--- config.mk ---
export PLATFORM = ihp-sg13g2
export DESIGN_NAME = fp32_multiplier
export DESIGN_NICKNAME = d
export VERILOG_FILES = /design/src/rtl/fp32_multiplier.sv
export SDC_FILE = /design/constraint.sdc
export NUM_CORES = 2
export LEC_CHECK = 0
export BUFFER_PORTS_ARGS = -buffer_cell sg13g2_buf_2
export CAP_MARGIN = 20
export CORE_MARGIN = 25
export CORE_UTILIZATION = 46
export CTS_BUF_LIST = sg13g2_buf_2 sg13g2_buf_4 sg13g2_buf_8
export CTS_CLUSTER_DIAMETER = 40
export DETAILED_ROUTE_END_ITERATION = 10
export RECOVER_POWER = 25
export SLEW_MARGIN = 25
export SYNTH_ARGS = -nofsm -noshare
export SYNTH_HDL_FRONTEND = slang
export SYNTH_SLANG_ARGS = --single-unit
--- constraint.sdc ---
create_clock -name clk -period 6.6 [get_ports clk]
set_input_delay 0.66 -clock clk [delete_from_list [all_inputs] [get_ports clk]]
set_output_delay 0.66 -clock clk [all_outputs]
set_load 0.05 [all_outputs]
--- src/rtl/fp32_multiplier.sv ---
// fp32_multiplier: binary32 multiply, round-to-nearest-even, one output register.
// Define FP32_MUL_DENORM_EN for subnormal inputs/outputs (default: DAZ/FTZ).
module fp32_multiplier (
    input  logic        clk,
    input  logic        rst_n,
    input  logic        in_valid,
    input  logic [31:0] operand_a,
    input  logic [31:0] operand_b,
    output logic        out_valid,
    output logic [31:0] result,
    output logic        exception_flag,
    output logic        overflow_flag,
    output logic        underflow_flag
);

    logic        sa, sb, sign;
    logic [7:0]  ea, eb;
    logic [22:0] fa, fb;
    logic        a_nan, b_nan, a_inf, b_inf, a_zero, b_zero;

    logic [23:0]        ma, mb;
    logic signed [10:0] xa, xb;
    logic [47:0]        prod, norm, sh;
    logic signed [10:0] exp_n, exp_r;

    logic [22:0] mant;
    logic        guard, sticky, lost, rup, tiny;
    logic [23:0] mr;

    logic [31:0] res_d, res_q;
    logic        exc_d, exc_q, ovf_d, ovf_q, unf_d, unf_q;
    logic        valid_q;

    assign sa = operand_a[31];
    assign sb = operand_b[31];
    assign ea = operand_a[30:23];
    assign eb = operand_b[30:23];
    assign fa = operand_a[22:0];
    assign fb = operand_b[22:0];
    assign sign = sa ^ sb;

    assign a_nan = (ea == 8'hFF) && (fa != 23'd0);
    assign b_nan = (eb == 8'hFF) && (fb != 23'd0);
    assign a_inf = (ea == 8'hFF) && (fa == 23'd0);
    assign b_inf = (eb == 8'hFF) && (fb == 23'd0);

`ifdef FP32_MUL_DENORM_EN
    logic [4:0] lz_a, lz_b;
    logic [5:0] shamt;
    logic       flush;

    function automatic logic [4:0] lzc24(input logic [23:0] v);
        lzc24 = 5'd0;
        for (int i = 0; i < 24; i++) begin
            if (v[i]) lzc24 = 5'(23 - i);
        end
    endfunction

    assign a_zero = (ea == 8'd0) && (fa == 23'd0);
    assign b_zero = (eb == 8'd0) && (fb == 23'd0);
    assign lz_a   = lzc24({1'b0, fa});
    assign lz_b   = lzc24({1'b0, fb});
`else
    assign a_zero = (ea == 8'd0);
    assign b_zero = (eb == 8'd0);
`endif

    // Operand significands with a leading one at bit 23 and signed exponents
    always_comb begin
        ma = {1'b1, fa};
        mb = {1'b1, fb};
        xa = $signed({3'b000, ea});
        xb = $signed({3'b000, eb});
`ifdef FP32_MUL_DENORM_EN
        if (ea == 8'd0) begin
            ma = {1'b0, fa} << lz_a;
            xa = 11'sd1 - $signed({6'b0, lz_a});
        end
        if (eb == 8'd0) begin
            mb = {1'b0, fb} << lz_b;
            xb = 11'sd1 - $signed({6'b0, lz_b});
        end
`endif
    end

    assign prod  = ma * mb;
    assign norm  = prod[47] ? prod : {prod[46:0], 1'b0};
    assign exp_n = xa + xb - 11'sd127 + $signed({10'b0, prod[47]});
    assign tiny  = (exp_n <= 11'sd0);

    always_comb begin
        sh   = norm;
        lost = 1'b0;
`ifdef FP32_MUL_DENORM_EN
        shamt = 6'(11'sd1 - exp_n);
        flush = tiny && (exp_n < -11'sd24);
        if (tiny && !flush) begin
            sh   = norm >> shamt;
            lost = |(norm & ((48'd1 << shamt) - 48'd1));
        end
`endif
        mant   = sh[46:24];
        guard  = sh[23];
        sticky = (|sh[22:0]) | lost;
        rup    = guard & (sticky | mant[0]);
        mr     = {1'b0, mant} + {23'd0, rup};
        exp_r  = exp_n + $signed({10'b0, mr[23]});
    end

    // Special cases first, in priority order, then the finite datapath
    always_comb begin
        res_d = 32'd0;
        exc_d = 1'b0;
        ovf_d = 1'b0;
        unf_d = 1'b0;
        if (a_nan || b_nan || (a_zero && b_inf) ||
            (a_inf && b_zero)) begin
            res_d = 32'h7FC0_0000;
            exc_d = 1'b1;
        end else if (a_inf || b_inf) begin
            res_d = {sign, 8'hFF, 23'd0};
        end else if (a_zero || b_zero) begin
            res_d = {sign, 31'd0};
        end else if (tiny) begin
`ifdef FP32_MUL_DENORM_EN
            if (flush) begin
                res_d = {sign, 31'd0};
                unf_d = 1'b1;
            end else begin
                res_d = {sign, 7'd0, mr[23], mr[22:0]};
                unf_d = guard | sticky;
            end
`else
            res_d = {sign, 31'd0};
            unf_d = 1'b1;
`endif
        end else if (exp_r >= 11'sd255) begin
            res_d = {sign, 8'hFF, 23'd0};
            ovf_d = 1'b1;
        end else begin
            res_d = {sign, exp_r[7:0], mr[22:0]};
        end
    end

    always_ff @(posedge clk or negedge rst_n) begin
        if (!rst_n) begin
            valid_q <= 1'b0;
            res_q   <= 32'd0;
            exc_q   <= 1'b0;
            ovf_q   <= 1'b0;
            unf_q   <= 1'b0;
        end else begin
            valid_q <= in_valid;
            if (in_valid) begin
                res_q <= res_d;
                exc_q <= exc_d;
                ovf_q <= ovf_d;
                unf_q <= unf_d;
            end
        end
    end

    assign out_valid      = valid_q;
    assign result         = res_q;
    assign exception_flag = exc_q;
    assign overflow_flag  = ovf_q;
    assign underflow_flag = unf_q;

endmodule

==> flow_summary_export.csv <==
group,metric,value,unit
synthesis,synth_fp_nets,6195,
floorplanning,die_y,430,um
drt,wl_per_cell,25.2,um
floorplanning,initial_core_util,46.3,%
global_routing,grt_overflow,0,
clock_tree,clock_sinks,36,
timing,hold_violations,0,
layout,layout.cells.non_filler,6212,
synthesis,synth_area_per_cell,10.8,um2
synthesis,dominantRegCellSynth,"dfrbpq_1",
global_routing,antenna_found_initial,1,
synthesis,seq_area_frac_synth,2.66,%
synthesis,synth.top_cell.area_share,16.1,%
synthesis,synth-seq-cells,36,
synthesis,yosysMostFrequentCell,"nand2_1",
synthesis,synth_top_area_cell,"xnor2_1",
synthesis,yosysWarnings,1,
drt,remaining_drc_errors,0,
synthesis,syn-cell-area,66300,um2
clock_tree,cts_inserted_buffers,9,
layout,area_growth,-3.94,%
floorplanning,io_pins,103,
floorplanning,core,143000,um2
synthesis,ys_types,39,
clock_tree,clk_latency,160,ps
layout,final_core_util,44.4,%
layout,drive_gt1_share,5.02,%
clock_tree,clk_pin_slew_worst_paths,30,ps
timing,fin_skew,0,ps
placement,port_buffers,102,
clock_tree,cts_root_buf,"buf_8",
synthesis,synthCells,6128,
global_routing,grt_pass1_wl,237,mm
timing,setup_tns,0,ps
global_routing,grt_max_degree,9,
clock_tree,htreeDepth,3,
floorplanning,fp.dieW,430,um
drt,first_iter_violations,3056,
global_routing,track_usage,10.3,%
setup_path,cpMostUsedCell,"o21ai_1",
placement,hpwl,133,mm
drt,antenna_left,0,
setup_path,critPathSlowestCell,"and3_1",
timing,relSlewSlack,80.8,%
timing,fmax,0.159,GHz
setup_path,arrival,6340,ps
floorplanning,taps,0,
setup_path,cp.required,6630,ps
setup_path,start_kind,"input pin",
setup_path,critical_path.max_fanout,8,
timing,period_minus_slack,6300,ps
timing,finalSetupViolCount,0,
timing,slew_viol_final,0,
timing,hold_ws,285,ps
drt,wl,157,mm
run,maxCapViolCount,0,
setup_path,critPathCapture,"result[26]",
setup_path,worstSetupPathType,"input pin to flop",
floorplanning,rows,100,
timing,fin_crit_sh,95.5,%
drt,num_vias,41000,
setup_path,rr_worst_depth,2,
timing,worst_pin_slew,481,ps
drt,vias_per_cell,6.60,
layout,n_antenna_cell,0,
setup_path,rr_endpoint,"result[29]",
setup_path,rrSetupSlack,6110,ps
setup_path,critPathCaptureType,"flop",
setup_path,crit_start,"operand_a[4]",
drt,dr.pass1.iters,5,
min_path,worstHoldPathType,"flop to flop",
timing,drv_fanout,0,
placement,gp_congestion,0.526,
setup_path,rr_startpoint,"result[29]",
placement,placed_cells,6035,
synthesis,synth_area_leaders,"xnor2_1 16%, nand2_1 9.8%, o21ai_1 8.4%",
global_routing,grt_pass1_vias,37500,
timing,grt_setup_unrepaired,"true",
clock_tree,cts_tree,"done",
synthesis,synth.cells.most_frequent,"891 x nand2_1, 737 x xnor2_1, 616 x o21ai_1",
clock_tree,clk_path_buf_depth,2,
run_status,status,"complete, no violations",
setup_path,critPathMaxStageDelay,270,ps
layout,final_nets,6277,
floorplanning,dieArea,185000,um2
[through the flow]
stage / worst slack, ps / area, um2
2_1_floorplan: 993 / 66300
3_3_place_gp: -44.7 / 61900
3_5_place_dp: -157 / 61900
4_1_cts: 23.1 / 62200
5_1_grt: -85.7 / 63700
6_report: 296 / 63700
[flip-flops by register name, summed over array words and instances (netlist names)]
signal          flops
underflow_flag      1
overflow_flag       1
exception_flag      1
out_valid           1
result             32
[worst min-delay path by stage]
stage / cells after the start / end / slack, ps / start
after global routing: 2 / result[3] / 300 / result[3]
after CTS: 2 / result[11] / 290 / result[11]
final: 2 / result[15] / 290 / result[15]
after global placement: 2 / result[3] / 280 / result[3]
after floorplan: 2 / result[4] / 410 / result[4]
after detailed placement: 2 / result[15] / 280 / result[15]
[worst max-delay path, delay by kind of cell]
family / cells / cell delay [ps]
buffers and inverters: 7 / 1060
xor gates and xnor gates: 3 / 490
AOI/OAI and AO/OA: 14 / 2000
and+or+nand+nor: 11 / 1770
muxes: 2 / 320
[kinds of logic (layout without fill, tap and decap cells)]
logic type / after synthesis / count (layout) / synth area share (%)
AND/OR/NAND/NOR: 2632 / 2632 / 34.9
flip-flops: 36 / 36 / 2.66
XOR/XNOR: 989 / 989 / 21.6
multiplexers: 72 / 72 / 1.97
AO/OA/AOI/OAI: 1476 / 1476 / 22.7
buffers and inverters: 923 / 1007 / 16.1
[placed cells by master, fill, tap and decap left out, types with 40 or more instances in the layout]
cell type  netlist  final
nor2b_1        107    105
buf_1          372    591
or3_1           50     50
nand3b_1        66     66
nand4_1        156    156
and2_1         212    212
nor3_1         100     95
a22oi_1        209    209
o21ai_1        616    616
nand2b_1       171    170
nor2_1         337    337
or2_1          144    144
a221oi_1       120    120
nor4_1          60     56
buf_2          134    225
mux2_1          72     72
xnor2_1        737    737
a21o_1         171    170
xor2_1         252    252
a21oi_1        353    345
inv_1          151    155
nand3_1        189    189
and3_1          66     66
nand2_1        891    890
and4_1          40     40
[layer usage]
layer,vias to the layer above,GRT usage (%),routed length (um)
Metal5,-,0.0423,338
Metal4,31,0.255,9960
Metal3,1501,17.5,71700
Metal2,18700,24.2,74600
Metal1,20800,-,-
[final cells by class]
cell class                 instances  area (um2)
inverter                         152         829
timing repair buffer             842        6840
sequential                        36        1760
clock inverter                     4        21.8
fill                            9398       79600
multi-input combinational       5169       54000
clock buffer                       9         212
[what timing repair did]
action | CTS | global route
resized for setup | 0 | 53
setup buffers | 0 | 164
setup endpoints to repair | 0 | 33
hold buffers | 0 | 0
Power is left out: the tool's default activity adds up to more than one toggle a clock period on the data nets, which glitch-free logic cannot reach.
